<file path="src/rtl/mips_ex_pkg.sv">
// Shared EX-stage types and constants for the ALU arbiter.
// Starvation override is enabled by defining MIPS_EX_ALU_ARB_STARVE_EN.
package mips_ex_pkg;

    localparam int MIPS_DATA_WIDTH     = 32;
    localparam int MIPS_ALU_CTRL_WIDTH = 10;

    // One-hot ALU control bit positions
    localparam int MIPS_ALU_ADD     = 0;
    localparam int MIPS_ALU_SUB     = 1;
    localparam int MIPS_ALU_CMP_GEZ = 2;
    localparam int MIPS_ALU_CMP_LTZ = 3;
    localparam int MIPS_ALU_CMP_EQ  = 4;
    localparam int MIPS_ALU_CMP_NE  = 5;
    localparam int MIPS_ALU_CMP_LEZ = 6;
    localparam int MIPS_ALU_CMP_GTZ = 7;
    localparam int MIPS_ALU_LOGIC   = 8;
    localparam int MIPS_ALU_SHIFT   = 9;

    typedef enum logic {
        MIPS_ALU_ARB_S_SHARED   = 1'b0,
        MIPS_ALU_ARB_S_MDU_LOCK = 1'b1
    } mips_alu_arb_state_e;

    typedef enum logic {
        MIPS_ALU_OWN_PIPE = 1'b0,
        MIPS_ALU_OWN_MDU  = 1'b1
    } mips_alu_own_e;

endpackage

</file>
<file path="src/rtl/mips_ex_alu_arb_starve.sv">
// Saturating count of consecutive cycles the MDU was denied the ALU.
// Only instantiated when MIPS_EX_ALU_ARB_STARVE_EN is defined.
module mips_ex_alu_arb_starve (
    input  logic       clk,
    input  logic       rst,
    input  logic       mdu_vld_i,
    input  logic       mdu_rdy_i,
    output logic [3:0] cnt_o
);

    logic [3:0] cnt_q;
    logic [3:0] cnt_d;

    always_comb begin
        cnt_d = cnt_q;
        if (!mdu_vld_i || mdu_rdy_i) begin
            cnt_d = '0;
        end else if (cnt_q != 4'hF) begin
            cnt_d = cnt_q + 4'd1;
        end
    end

    always_ff @(posedge clk) begin
        if (rst) begin
            cnt_q <= '0;
        end else begin
            cnt_q <= cnt_d;
        end
    end

    assign cnt_o = cnt_q;

endmodule

</file>
<file path="src/rtl/mips_ex_alu_arb.sv">
// Arbiter/sequencer for the shared EX-stage ALU (pipeline vs. MDU).
// Define MIPS_EX_ALU_ARB_STARVE_EN to add the MDU starvation override.
module mips_ex_alu_arb
    import mips_ex_pkg::*;
#(
    parameter int DW         = MIPS_DATA_WIDTH,
    parameter int CW         = MIPS_ALU_CTRL_WIDTH,
    parameter int STARVE_MAX = 8
) (
    input  logic          clk,
    input  logic          rst,
    input  logic          pipe_req_vld,
    output logic          pipe_req_rdy,
    input  logic [DW-1:0] pipe_req_op1,
    input  logic [DW-1:0] pipe_req_op2,
    input  logic [CW-1:0] pipe_req_ctrl,
    input  logic          mdu_req_vld,
    input  logic          mdu_req_lock,
    output logic          mdu_req_rdy,
    input  logic [DW-1:0] mdu_req_op1,
    input  logic [DW-1:0] mdu_req_op2,
    input  logic [CW-1:0] mdu_req_ctrl,
    input  logic          ex_flush,
    output logic [DW-1:0] alu_op1,
    output logic [DW-1:0] alu_op2,
    output logic [CW-1:0] alu_ctrl,
    input  logic [DW-1:0] alu_res,
    input  logic          alu_cmp,
    output logic          pipe_rsp_vld,
    output logic [DW-1:0] pipe_rsp_res,
    output logic          pipe_rsp_cmp,
    output logic          mdu_rsp_vld,
    output logic [DW-1:0] mdu_rsp_res
);

    mips_alu_arb_state_e state_q;
    mips_alu_arb_state_e state_d;

    logic          pipe_gnt;
    logic          mdu_gnt;
    logic          starve;

    logic          rsp_vld_q;
    logic          rsp_vld_d;
    mips_alu_own_e rsp_own_q;
    mips_alu_own_e rsp_own_d;
    logic [DW-1:0] rsp_res_q;
    logic [DW-1:0] rsp_res_d;
    logic          rsp_cmp_q;
    logic          rsp_cmp_d;

`ifdef MIPS_EX_ALU_ARB_STARVE_EN
    logic [3:0] starve_cnt;

    mips_ex_alu_arb_starve u_starve (
        .clk       (clk),
        .rst       (rst),
        .mdu_vld_i (mdu_req_vld),
        .mdu_rdy_i (mdu_req_rdy),
        .cnt_o     (starve_cnt)
    );

    assign starve = (starve_cnt == 4'(STARVE_MAX));
`else
    // Strict pipeline priority; the starvation limit has no effect here.
    assign starve = 1'b0 & (STARVE_MAX != 0);
`endif

    always_ff @(posedge clk) begin
        if (rst) begin
            state_q <= MIPS_ALU_ARB_S_SHARED;
        end else begin
            state_q <= state_d;
        end
    end

    always_comb begin
        state_d = state_q;
        unique case (state_q)
            MIPS_ALU_ARB_S_SHARED: begin
                if (mdu_gnt && mdu_req_lock) begin
                    state_d = MIPS_ALU_ARB_S_MDU_LOCK;
                end
            end
            MIPS_ALU_ARB_S_MDU_LOCK: begin
                if (mdu_gnt && !mdu_req_lock) begin
                    state_d = MIPS_ALU_ARB_S_SHARED;
                end
            end
            default: state_d = MIPS_ALU_ARB_S_SHARED;
        endcase
    end

    // A flushed pipeline request yields the ALU to the MDU.
    always_comb begin
        pipe_gnt = 1'b0;
        mdu_gnt  = 1'b0;
        if (!rst) begin
            unique case (state_q)
                MIPS_ALU_ARB_S_SHARED: begin
                    if (starve && mdu_req_vld) begin
                        mdu_gnt = 1'b1;
                    end else if (pipe_req_vld && !ex_flush) begin
                        pipe_gnt = 1'b1;
                    end else begin
                        mdu_gnt = mdu_req_vld;
                    end
                end
                MIPS_ALU_ARB_S_MDU_LOCK: mdu_gnt = mdu_req_vld;
                default: ;
            endcase
        end
    end

    assign pipe_req_rdy = pipe_gnt;
    assign mdu_req_rdy  = mdu_gnt;

    assign alu_op1  = pipe_gnt ? pipe_req_op1 : mdu_req_op1;
    assign alu_op2  = pipe_gnt ? pipe_req_op2 : mdu_req_op2;
    assign alu_ctrl = pipe_gnt ? pipe_req_ctrl :
                      mdu_gnt  ? mdu_req_ctrl  : '0;

    always_comb begin
        rsp_vld_d = pipe_gnt | mdu_gnt;
        rsp_own_d = mdu_gnt ? MIPS_ALU_OWN_MDU : MIPS_ALU_OWN_PIPE;
        rsp_res_d = rsp_res_q;
        rsp_cmp_d = rsp_cmp_q;
        if (rsp_vld_d) begin
            rsp_res_d = alu_res;
            rsp_cmp_d = alu_cmp;
        end
    end

    always_ff @(posedge clk) begin
        if (rst) begin
            rsp_vld_q <= 1'b0;
            rsp_own_q <= MIPS_ALU_OWN_PIPE;
            rsp_res_q <= '0;
            rsp_cmp_q <= 1'b0;
        end else begin
            rsp_vld_q <= rsp_vld_d;
            rsp_own_q <= rsp_own_d;
            rsp_res_q <= rsp_res_d;
            rsp_cmp_q <= rsp_cmp_d;
        end
    end

    assign pipe_rsp_vld = rsp_vld_q && (rsp_own_q == MIPS_ALU_OWN_PIPE);
    assign mdu_rsp_vld  = rsp_vld_q && (rsp_own_q == MIPS_ALU_OWN_MDU);
    assign pipe_rsp_res = rsp_res_q;
    assign pipe_rsp_cmp = rsp_cmp_q;
    assign mdu_rsp_res  = rsp_res_q;

endmodule

</file>
<file path="config.mk">
export PLATFORM = ihp-sg13g2
export DESIGN_NAME = mips_ex_alu_arb
export DESIGN_NICKNAME = d
export VERILOG_FILES = /design/src/rtl/mips_ex_pkg.sv /design/src/rtl/mips_ex_alu_arb_starve.sv /design/src/rtl/mips_ex_alu_arb.sv
export SDC_FILE = /design/constraint.sdc
export NUM_CORES = 1
export LEC_CHECK = 0
export CAP_MARGIN = 20
export CORE_ASPECT_RATIO = 1.4
export CORE_MARGIN = 20
export CORE_UTILIZATION = 45
export CTS_CLUSTER_SIZE = 7
export DETAILED_ROUTE_END_ITERATION = 16
export DONT_BUFFER_PORTS = 1
export MAX_ROUTING_LAYER = Metal4
export PLACE_DENSITY = 0.67
export RECOVER_POWER = 25
export SLEW_MARGIN = 20
export SYNTH_ARGS = -nofsm -noshare
export SYNTH_HDL_FRONTEND = slang
export SYNTH_HIERARCHICAL = 1
export SYNTH_SLANG_ARGS = --single-unit
</file>
<file path="constraint.sdc">
create_clock -name clk -period 2.45 [get_ports clk]
set_input_delay 0.1225 -clock clk [delete_from_list [all_inputs] [get_ports clk]]
set_output_delay 0.1225 -clock clk [all_outputs]
set_load 0.005 [all_outputs]
</file>
# ---- Word-level counts from Yosys, hierarchy flattened
# Index checks and enable logic that the tools add are counted.
dict set report op_classes {
  n_mux 14
  n_bitwise 3
  reduce_logical 7
}
# op count
set op_table {}
lappend op_table {{2-to-1 mux 32 bit} 2}
lappend op_table {{2-to-1 mux 10 bit} 2}
lappend op_table {{2-to-1 mux 1 bit} 8}
lappend op_table {{logical AND 1 bit} 5}
lappend op_table {{case mux 1 bit (2 select lines)} 2}
lappend op_table {{zero test 1 bit} 2}
lappend op_table {{inverter 1 bit} 2}
lappend op_table {{OR 1 bit} 1}
dict set report totals {
  register_bits 36
  input_bits 187
  output_inout_bits 143
  wordCells 29
}

# ---- Longest topological paths before layout
# Gate-level depths: netlist of run 1.
dict set report logic_depth {
  word_depth 8
  depth_mapped 5
  ltp_nobuf 3
}

# ---- Least setup slack after synthesis of run 1
# No wires, ideal clock.
dict set report synth_path {
  path_kind {register to output}
  from {reg state_q}
  to {out alu_op1[10]}
  t_arrival_ps 748
  required_ps 2328
  path_slack_ps 1580
  stages_incl_launch_ff 6
  path_buffers 2
  path_cell_list {dfrbpq_1 > nand2b_1 > nor3_2 > buf_8 > buf_8 > mux2_1}
}
dict set report synth_between {
  elab_chain_cells 3
}
# element line
set synth_rtl {}
lappend synth_rtl {{start: declaration} mips_ex_alu_arb.sv:36} ;# mips_alu_arb_state_e state_q;
lappend synth_rtl {{start signal: assignment} mips_ex_alu_arb.sv:73} ;# state_q <= state_d;
lappend synth_rtl {{2-to-1 mux 1 bit} mips_ex_alu_arb.sv:99} ;# unique case (state_q)
lappend synth_rtl {{2-to-1 mux 1 bit} mips_ex_alu_arb.sv:98} ;# if (!rst) begin
lappend synth_rtl {{2-to-1 mux 32 bit} mips_ex_alu_arb.sv:118} ;# assign alu_op1 = pipe_gnt ? pipe_req_op1 : mdu_req_op1;
lappend synth_rtl {{end: declaration} mips_ex_alu_arb.sv:24} ;# output logic [DW-1:0] alu_op1,
# No other way between the ends.

# ---- Worst setup path after layout of run 1
dict set report layout_path {
  from {reg state_q}
  to {out alu_op1[9]}
}
# The elaborated chain is that of the path after synthesis.

==> impl_metrics.csv, run 1 <==
group,metric,value,unit
routing,drt-total-wl,14900,µm
finish,fillers,644,
global_route,grt_antenna_before_repair,0,
place,port_buffers,0,
worst_setup_path,arrival,1.77,ns
die,rows,32,
timing,finalCriticalPeriod,1.89,ns
outcome,status,"finished, final reports clean",
synth,yosys.cell_types.count,17,
power,p_leak,375,nW
clock_tree,cts.clk_slew.worst_paths,0.04,ns
timing,max_slew_margin,0.858,
timing,post-route-period-util,0.772,
worst_setup_path,cp_max_fo,8,
power,powerDensity,259,nW/µm²
timing,drv_fanout,0,
clock_tree,cts-buffers-inserted,9,
timing,fin_ws,0.559,ns
timing,whs,0.0166,ns
worst_hold_path,hold_depth,2,
clock_tree,cts_setup_buffers,0,
die,core_area,10800,µm²
power,p_seq_frac,0.648,
synth,synthCells,300,
routing,antenna_left,0,
clock_tree,cts_tree,"built",
power,peakVddDrop,5520,µV
power,swShare,0.181,
finish,antennaDiodeCount,0,
power,p_int,1.09,mW
routing,drc,0,
clock_tree,clk_latency,0.22,ns
global_route,gr-total-overflow,0,
timing,tns,0,ns
die,ios,330,
finish,fin_nets,498,
power,combPwrFrac,0.146,
synth,ys_seq_elements,36,
worst_setup_path,crit_required,2.33,ns
timing,worst_clock_skew,0.00290,ns
power,p_switching,241,µW
routing,wire_per_inst,47.7,µm
routing,drt_iter0_markers,115,
worst_setup_path,reg2reg_from,"state_q",
clock_tree,clockBufferDepth,2,
synth,ys_seq_area_frac,0.348,
clock_tree,ctsResizeCount,0,
global_route,grt_pass1_vias,2113,
routing,via_per_inst,6.39,
clock_tree,htreeDepth,3,
timing,finalMaxSlewViolations,0,
synth,post-synth-top-area-cell,"dfrbpq_1",
worst_hold_path,min_path_type,"input pin to register",
timing,worst_pin_slew,0.356,ns
synth,synthTopCellsByArea,"dfrbpq_1 35%, mux2_1 35%, nor2b_1 12%, buf_1 5.9%, buf_8 4.2%",
timing,setup_viol,0,
clock_tree,cts.sinks,36,
worst_setup_path,crit_path_end_kind,"primary output",
die,tap_cells,0,
die,dieArea,21500,µm²
worst_hold_path,hp-start,"mdu_req_lock",
place,preCtsSetupSlack,0.781,ns
place,dp_hpwl,13200,µm
timing,rsz0062_at_grt,"no",
finish,syn_to_final_growth,1.75,%
synth,syn_area,5070,µm²
synth,syn_avg_cell_area,16.9,µm²
clock_tree,clk_root_buffer_cell,"buf_4",
worst_setup_path,startpoint_type,"register",
global_route,grt_pass1_wl,20700,µm
die,die_height,166,µm
timing,fmax,0.529,GHz
synth,ys_warn_count,3,
run,maxCapViolations,0,
synth,synth_top_area_frac,0.348,
finish,final_core_util,0.478,
die,die-width,130,µm
worst_setup_path,criticalPathCategory,"register to primary output",
power,clock_power_share,0.206,
die,initial_core_util,0.470,
place,place_congestion,0.884,
worst_setup_path,reg2reg_depth,5,
global_route,gr-usage-all-layers,0.130,
worst_setup_path,crit_start,"state_q",
routing,dr.pass1.iters,4,
timing,hold_viol_final,0,
global_route,grt_max_degree,71,
routing,vias,2000,
finish,drive_gt1_frac,0.0543,
path summary, 6_finish.rpt:
| check | endpoint | slack (ns) |
|---|---|---|
| worst max-delay path | alu_op1[9] | 0.56 |
| worst min register to register | state_q | 0.32 |
| worst min-delay path | state_q | 0.02 |
| worst max register to register | mdu_rsp_res[25] | 1.12 |
cell usage after synthesis:
library cell,n
mux2_1,97
nor2b_1,68
buf_1,41
dfrbpq_1,36
inv_1,15
o21ai_1,12
nand4_1,10
buf_8,9
buf_2,4
a21oi_2,1
and2_1,1
nand2b_1,1
nand3b_1,1
nor2_1,1
nor2b_2,1
nor3_2,1
tiehi,1
power by group through the flow:
stage / Clock [mW] / Sequential, mW / Combinational [mW]
floorplan: 0 / 0.861 / 0.196
global placement: 0 / 0.876 / 0.192
detailed placement: 0 / 0.876 / 0.194
CTS: 0.291 / 0.867 / 0.196
global route: 0.315 / 0.870 / 0.210
finish: 0.275 / 0.866 / 0.195
metrics by stage:
step	area, µm²	power, mW	cells
after CTS	5160	1.35	313
final	5160	1.34	313
after floorplan	5330	1.06	335
after detailed placement	5000	1.07	299
after global routing	5160	1.40	313
after global placement	5000	1.07	299
per-layer routing:
metal / global-route usage / routed length, µm / up-vias
Metal4: 0.00282 / 183 / 0
Metal5: - / 0 / -
Metal1: - / - / 988
Metal3: 0.155 / 7040 / 42
Metal2: 0.222 / 7700 / 970
timing repair:
action	CTS	global route
hold endpoints to repair	1	0
hold buffers	1	0
setup endpoints to repair	0	0
registers in the layout (all words and copies together), names as in the netlist:
register / count
mdu_rsp_res: 32
pipe_rsp_cmp: 1
rsp_own_q: 1
rsp_vld_q: 1
state_q: 1
cell usage in the layout (no fill, tap or decap), types with 5 or more instances in the layout:
| cell type | instances |
|---|---|
| o21ai_1 | 12 |
| buf_8 | 5 |
| mux2_1 | 97 |
| inv_1 | 19 |
| buf_1 | 13 |
| tiehi | 36 |
| dfrbpq_1 | 36 |
| nor2b_1 | 68 |
| buf_4 | 9 |
| nand4_1 | 10 |
critical path: stages, from the launching register on:
cell      delay [ns]
dfrbpq_1        0.19
nand2b_1        0.12
nor3_2          0.30
buf_8           0.18
buf_8           0.09
buf_8           0.09
buf_8           0.09
buf_8           0.08
buf_1           0.19
mux2_1          0.22
cells by family after synthesis:
group	Yosys count	synth area share
AO/OA/AOI/OAI	13	0.0243
buffers and inverters	69	0.124
flip-flops	36	0.348
multiplexers	97	0.347
other	1	0.00143
AND/OR/NAND/NOR	84	0.156
area by class of cell:
type,count,area [µm²],area share
clock buffer,9,131,0.0253
clock inverter,4,21.8,0.00422
inverter,15,81.6,0.0158
multi-input combinational,194,2680,0.518
sequential,36,1760,0.342
tie,36,261,0.0506
timing repair buffer,19,229,0.0443
Note: power is estimated with default switching activity, not from simulation.
==> run 2, diff against run 1 <==
--- a/config.mk
+++ b/config.mk
@@ -5,6 +5,7 @@
 export SDC_FILE = /design/constraint.sdc
 export NUM_CORES = 1
 export LEC_CHECK = 0
+export ABC_AREA = 1
 export CAP_MARGIN = 20
 export CORE_ASPECT_RATIO = 1.4
 export CORE_MARGIN = 20
==> constraint.sdc (replaced) <==
create_clock -name clk -period 1.8 [get_ports clk]
set_input_delay 0.09 -clock clk [delete_from_list [all_inputs] [get_ports clk]]
set_output_delay 0.09 -clock clk [all_outputs]
set_load 0.005 [all_outputs]
==> run 2 against run 1 <==
  * Sequential share of layout area fell by 0.96 points
  * Clock skew rose by 0.00063 ns
  * Area after synthesis rose by 0.82%
  * Cell area rose by 2.9%
  * Synthesized cell count rose by 22%
  * Count of clock-buffer cells in the layout did not move
  * Worst setup slack got worse by 0.37 ns
  * Sequential power rose by 37%
  * Critical path depth fell by 2
==> impl_metrics.csv, run 2 <==
group,metric,value,unit
timing,fmax,0.620,GHz
synth,ys_seq_area_frac,0.345,
routing,antenna_left,0,
finish,fin_cells,398,
place,place_congestion,0.899,
timing,whs,0.0187,ns
routing,vias,2247,
timing,max_slew_margin,0.890,
die,ios,330,
finish,layout_common_cells,"64 x mux2_1, 52 x inv_1, 46 x nand2_1",
global_route,grt_antenna_before_repair,0,
place,dp_hpwl,13800,µm
timing,tns,0,ns
die,die_height,166,µm
routing,wire_per_inst,38.7,µm
clock_tree,cts.clk_slew.worst_paths,0.04,ns
synth,synth_xor_area_frac,0,
die,dieArea,21600,µm²
routing,dr.pass1.iters,4,
global_route,grt_pass1_wl,21200,µm
routing,drt_iter0_markers,101,
timing,finalMaxSlewViolations,0,
clock_tree,clk_root_buffer_cell,"buf_4",
synth,post-synth-top-area-cell,"dfrbpq_1",
worst_setup_path,startpoint_type,"register",
synth,synth_top_area_frac,0.345,
synth,syn_area,5120,µm²
timing,post-route-period-util,0.897,
synth,synthCells,367,
worst_setup_path,cp_max_fo,8,
timing,worst_pin_slew,0.276,ns
global_route,gr-total-overflow,0,
synth,syn_avg_cell_area,13.9,µm²
die,die-width,130,µm
worst_setup_path,crit_required,1.71,ns
finish,syn_to_final_growth,3.83,%
global_route,grt_max_degree,9,
die,tap_cells,0,
synth,synth_flop_cell,"dfrbpq_1",
synth,yosys.area_share.simple,0.250,
clock_tree,cts_tree,"built",
finish,drive_gt1_frac,0.0302,
worst_hold_path,min_path_type,"input pin to register",
worst_setup_path,crit_path_end_kind,"primary output",
synth,muxShareOfSynthArea,0.227,
timing,drv_fanout,0,
synth,synth-compound-area-share,0.0230,
finish,mostFrequentLayoutCell,"mux2_1",
finish,fillers,653,
clock_tree,cts-buffers-inserted,9,
synth,synthTopCellsByArea,"dfrbpq_1 34%, mux2_1 23%, nand2_1 6.5%, nand2b_1 6.0%, nand3_1 6.0%",
worst_setup_path,criticalPathCategory,"register to primary output",
clock_tree,htreeDepth,3,
synth,yosys-top-cells-count,"64 x mux2_1, 47 x inv_1, 46 x nand2_1",
global_route,gr-usage-all-layers,0.132,
die,initial_core_util,0.471,
synth,ys_warn_count,3,
finish,antennaDiodeCount,0,
place,port_buffers,0,
routing,drc,0,
power,peakVddDrop,9110,µV
global_route,grt_pass1_vias,2368,
timing,hold_viol_final,0,
finish,final_core_util,0.489,
timing,worst_clock_skew,0.00354,ns
timing,rsz0062_at_grt,"no",
timing,finalCriticalPeriod,1.61,ns
place,place_inst,381,
die,rows,32,
routing,via_per_inst,5.65,
timing,setup_viol,0,
outcome,status,"finished, final reports clean",
clock_tree,clk_latency,0.23,ns
power,powerDensity,351,nW/µm²
worst_setup_path,arrival,1.52,ns
routing,drt-total-wl,15400,µm
finish,largest_reg_flops,32,
run,maxCapViolations,0,
power,p_leak,369,nW
synth,yosys.cell_types.count,17,
synth,synth_most_common_cell,"mux2_1",
finish,fin_nets,583,
synth,synth_comb_area_leader,"simple AND/OR/NAND/NOR gates",
clock_tree,cts.sinks,36,
clock_tree,clockBufferDepth,2,
synth,ys_seq_elements,36,
die,core_area,10900,µm²
==> run 2: cell count changes in the layout (fill, tap and decap cells not counted), sizes merged, moves of 10 or more <==
cell	change
nand2	+47
nor2b	-35
nand3	+34
inv	+33
mux2	-33
nand2b	+33
buf	+16
nand4	-10
==> run 2: final cells by class <==
cell class	instances	area, µm²	area share
Timing Repair Buffer	38	314	0.0591
Tie cell	36	261	0.0492
Clock inverter	4	21.8	0.00410
Inverter	48	261	0.0492
Clock buffer	9	131	0.0246
Sequential cell	36	1760	0.332
Multi-Input combinational cell	227	2560	0.482
==> run 2: critical path: stages, from the launching register on <==
cell and delay, ns:
dfrbpq_1 0.19, inv_1 0.06, nand3_1 0.04, buf_1 0.11
buf_1 0.19, buf_1 0.24, buf_1 0.24, mux2_1 0.23
==> run 2: where the power goes <==
| part | internal, mW | switching [mW] |
|---|---|---|
| Sequential | 1.15 | 0.0406 |
| Combinational | 0.143 | 0.144 |
| Clock | 0.190 | 0.195 |
==> run 2: final timing paths <==
check	slack [ns]	start	end	cells past startpoint
setup reg to reg	0.53	state_q	mdu_rsp_res[29]	9
setup / recovery	0.19	state_q	alu_op2[2]	7
hold reg to reg	0.35	state_q	rsp_own_q	2
hold / removal	0.02	alu_res[6]	mdu_rsp_res[6]	2
==> run 2: what timing repair did <==
| action | 4_1_cts | 5_1_grt |
|---|---|---|
| hold endpoints to repair | 1 | 2 |
| setup buffers | 0 | 0 |
| endpoints found under the setup margin | 0 | 0 |
| hold buffers | 2 | 2 |
| gates resized for setup | 0 | 0 |
==> run 2: cell families after synthesis <==
| kind of cell | Yosys count |
|---|---|
| simple gates | 150 |
| buf+inv | 103 |
| mux | 64 |
| compound gates | 13 |
| other cells | 1 |
| flops | 36 |
==> run 2: routing by layer <==
layer	vias to the layer above	GRT usage	wire (µm)
Metal5	-	-	0
Metal4	0	0.00108	148
Metal3	34	0.156	7300
Metal2	1036	0.230	7970
Metal1	1177	-	-
==> run 2: through the flow <==
| stage | cell area (µm²) | setup WS [ns] | power [mW] |
|---|---|---|---|
| CTS | 5280 | 0.186 | 1.89 |
| global placement | 5100 | 0.526 | 1.49 |
| finish | 5310 | 0.186 | 1.87 |
| floorplan | 5370 | 0.965 | 1.46 |
| detailed placement | 5100 | 0.444 | 1.49 |
| global route | 5310 | 0.0720 | 1.96 |
==> run 3, diff against run 2 <==
--- a/config.mk
+++ b/config.mk
@@ -5,7 +5,6 @@
 export SDC_FILE = /design/constraint.sdc
 export NUM_CORES = 1
 export LEC_CHECK = 0
-export ABC_AREA = 1
 export CAP_MARGIN = 20
 export CORE_ASPECT_RATIO = 1.4
 export CORE_MARGIN = 20
@@ -16,6 +15,7 @@
 export MAX_ROUTING_LAYER = Metal4
 export PLACE_DENSITY = 0.67
 export RECOVER_POWER = 25
+export SKIP_CTS_REPAIR_TIMING = 1
 export SLEW_MARGIN = 20
 export SYNTH_ARGS = -nofsm -noshare
 export SYNTH_HDL_FRONTEND = slang
==> run 3 against run 2 <==
  * Fmax down 3.1%
  * Highest routed layer unchanged
  * Total power down 2.3%
  * Count of clock-buffer cells in the layout unchanged
  * Combinational power down 6%
  * Final cell count down 21%
  * Via count down 11%
  * Sequential share of layout area up 0.60 points
  * Critical path depth up 3
  * Worst setup slack worse by 0.052 ns
==> impl_metrics.csv, run 3 (synthesis results as in run 1) <==
group,metric,value,unit
global_route,gr-usage-all-layers,0.128,
global_route,gr-total-overflow,0,
finish,regArea,1760,µm²
finish,antennaDiodeCount,0,
timing,hold_viol_final,0,
worst_setup_path,startpoint_type,"register",
die,rows,32,
worst_setup_path,crit_path_end,"alu_op1[3]",
power,peakVddDrop,1710,µV
finish,multi_input_area,2680,µm²
place,place_congestion,0.898,
routing,wl_metal4,202,µm
worst_setup_path,reg2reg_depth,4,
power,powerDensity,349,nW/µm²
worst_hold_path,min_path_type,"input pin to register",
place,port_buffers,0,
routing,drc,0,
timing,finalMaxSlewViolations,0,
global_route,grt_max_degree,71,
die,die_height,166,µm
worst_setup_path,crit_start,"state_q",
worst_setup_path,criticalPathCategory,"register to primary output",
timing,rsz0062_at_grt,"no",
timing,fin_ws,0.135,ns
clock_tree,htreeDepth,3,
routing,drt_iter0_markers,134,
worst_setup_path,ff2ff_setup_slack,0.60,ns
timing,max_slew_margin,0.863,
worst_setup_path,arrival,1.58,ns
die,initial_core_util,0.470,
timing,setup_viol,0,
finish,drive_gt1_frac,0.0667,
global_route,grt_pass1_wl,20200,µm
die,ios,330,
clock_tree,cts.sinks,36,
worst_setup_path,cp_max_fo,8,
timing,worst_clock_skew,0.00233,ns
place,preCtsSetupSlack,0.364,ns
global_route,grt_pass1_vias,2079,
routing,dr.pass1.iters,4,
worst_setup_path,rr_endpoint,"state_q",
clock_tree,clockBufferDepth,2,
worst_setup_path,reg2reg_from,"state_q",
routing,vias,2003,
routing,drt-total-wl,14900,µm
finish,largest_reg_flops,32,
clock_tree,cts-buffers-inserted,9,
die,core_area,10800,µm²
timing,fmax,0.600,GHz
finish,fin_nets,500,
routing,via_per_inst,6.36,
finish,layout_common_cells,"97 x mux2_1, 68 x nor2b_1, 36 x dfrbpq_1, 36 x tiehi, 19 x inv_1",
finish,fillers,622,
outcome,status,"finished, final reports clean",
timing,finalCriticalPeriod,1.67,ns
die,dieArea,21500,µm²
routing,wl_metal2,7660,µm
timing,worst_pin_slew,0.343,ns
timing,tns,0,ns
clock_tree,clk_root_buffer_cell,"buf_4",
clock_tree,clk_latency,0.22,ns
clock_tree,cts_tree,"built",
worst_setup_path,crit_path_end_kind,"primary output",
timing,post-route-period-util,0.925,
global_route,grt_antenna_before_repair,0,
power,p_leak,379,nW
routing,wire_per_inst,47.3,µm
place,dp_hpwl,13100,µm
worst_setup_path,crit_required,1.71,ns
timing,drv_fanout,0,
routing,wl_metal3,7030,µm
routing,antenna_left,0,
clock_tree,cts.clk_slew.worst_paths,0.04,ns
finish,mostFrequentLayoutCell,"mux2_1",
die,tap_cells,0,
finish,syn_to_final_growth,2.82,%
run,maxCapViolations,0,
die,die-width,130,µm
[run 3: cell count changes in the layout (fill, tap and decap cells not counted), moves of 2 or more]
cell	delta
a21oi_1	-3
buf_1	-24
nand4_1	+10
nand2_1	-46
nand2b_1	-33
nor2b_1	+34
buf_8	+6
buf_2	+2
o21ai_1	+2
nand3_1	-34
inv_1	-33
mux2_1	+33
[run 3: worst max-delay path, stage by stage, from the launching register on]
cell	delay, ns
dfrbpq_1	0.19
nand2b_1	0.11
nor3_2	0.10
buf_8	0.11
buf_8	0.09
buf_8	0.09
buf_8	0.09
buf_8	0.08
buf_2	0.13
buf_2	0.16
mux2_1	0.20
[run 3: layer usage]
metal   up-vias  share of wire  global-route usage
Metal1      997              -                   -
Metal2      945           0.51               0.223
Metal3       61           0.47               0.152
Metal4        0          0.014             0.00173
Metal5        -              0                   -
[run 3: how the worst min path moves through the flow]
stage | startpoint | end | slack, ns | cells past startpoint
5_1_grt | rst | mdu_rsp_res[15] | 0.02 | 2
6_report | rst | mdu_rsp_res[14] | 0.03 | 2
2_1_floorplan | mdu_req_lock | state_q | 0.20 | 2
4_1_cts | rst | rsp_vld_q | -0.06 | 1
3_3_place_gp | rst | rsp_vld_q | 0.18 | 1
3_5_place_dp | rst | rsp_vld_q | 0.18 | 1
[run 3: layout make-up]
type,instances,area share
sequential,36,0.338
inverter,15,0.0156
tie,36,0.0501
clock inverter,4,0.00417
clock buffer,9,0.0250
timing repair buffer,21,0.0542
multi-input combinational,194,0.513
[run 3: report_power, final]
group / internal (mW) / switching [mW] / total [mW]
sequential: 1.14 / 0.0349 / 1.18
clock: 0.190 / 0.185 / 0.375
combinational: 0.162 / 0.109 / 0.271
[run 3: metrics by stage]
| step | power [mW] | hold slack [ns] | util | instances | instance area [µm²] |
|---|---|---|---|---|---|
| 6_report | 1.82 | 0.0292 | 0.483 | 315 | 5220 |
| 4_1_cts | 1.84 | -0.0647 | 0.479 | 312 | 5170 |
| 2_1_floorplan | 1.44 | 0.200 | - | 335 | 5330 |
| 3_5_place_dp | 1.46 | 0.177 | 0.465 | 299 | 5020 |
| 5_1_grt | 1.89 | 0.0226 | 0.483 | 315 | 5220 |
| 3_3_place_gp | 1.46 | 0.178 | 0.465 | 299 | 5020 |
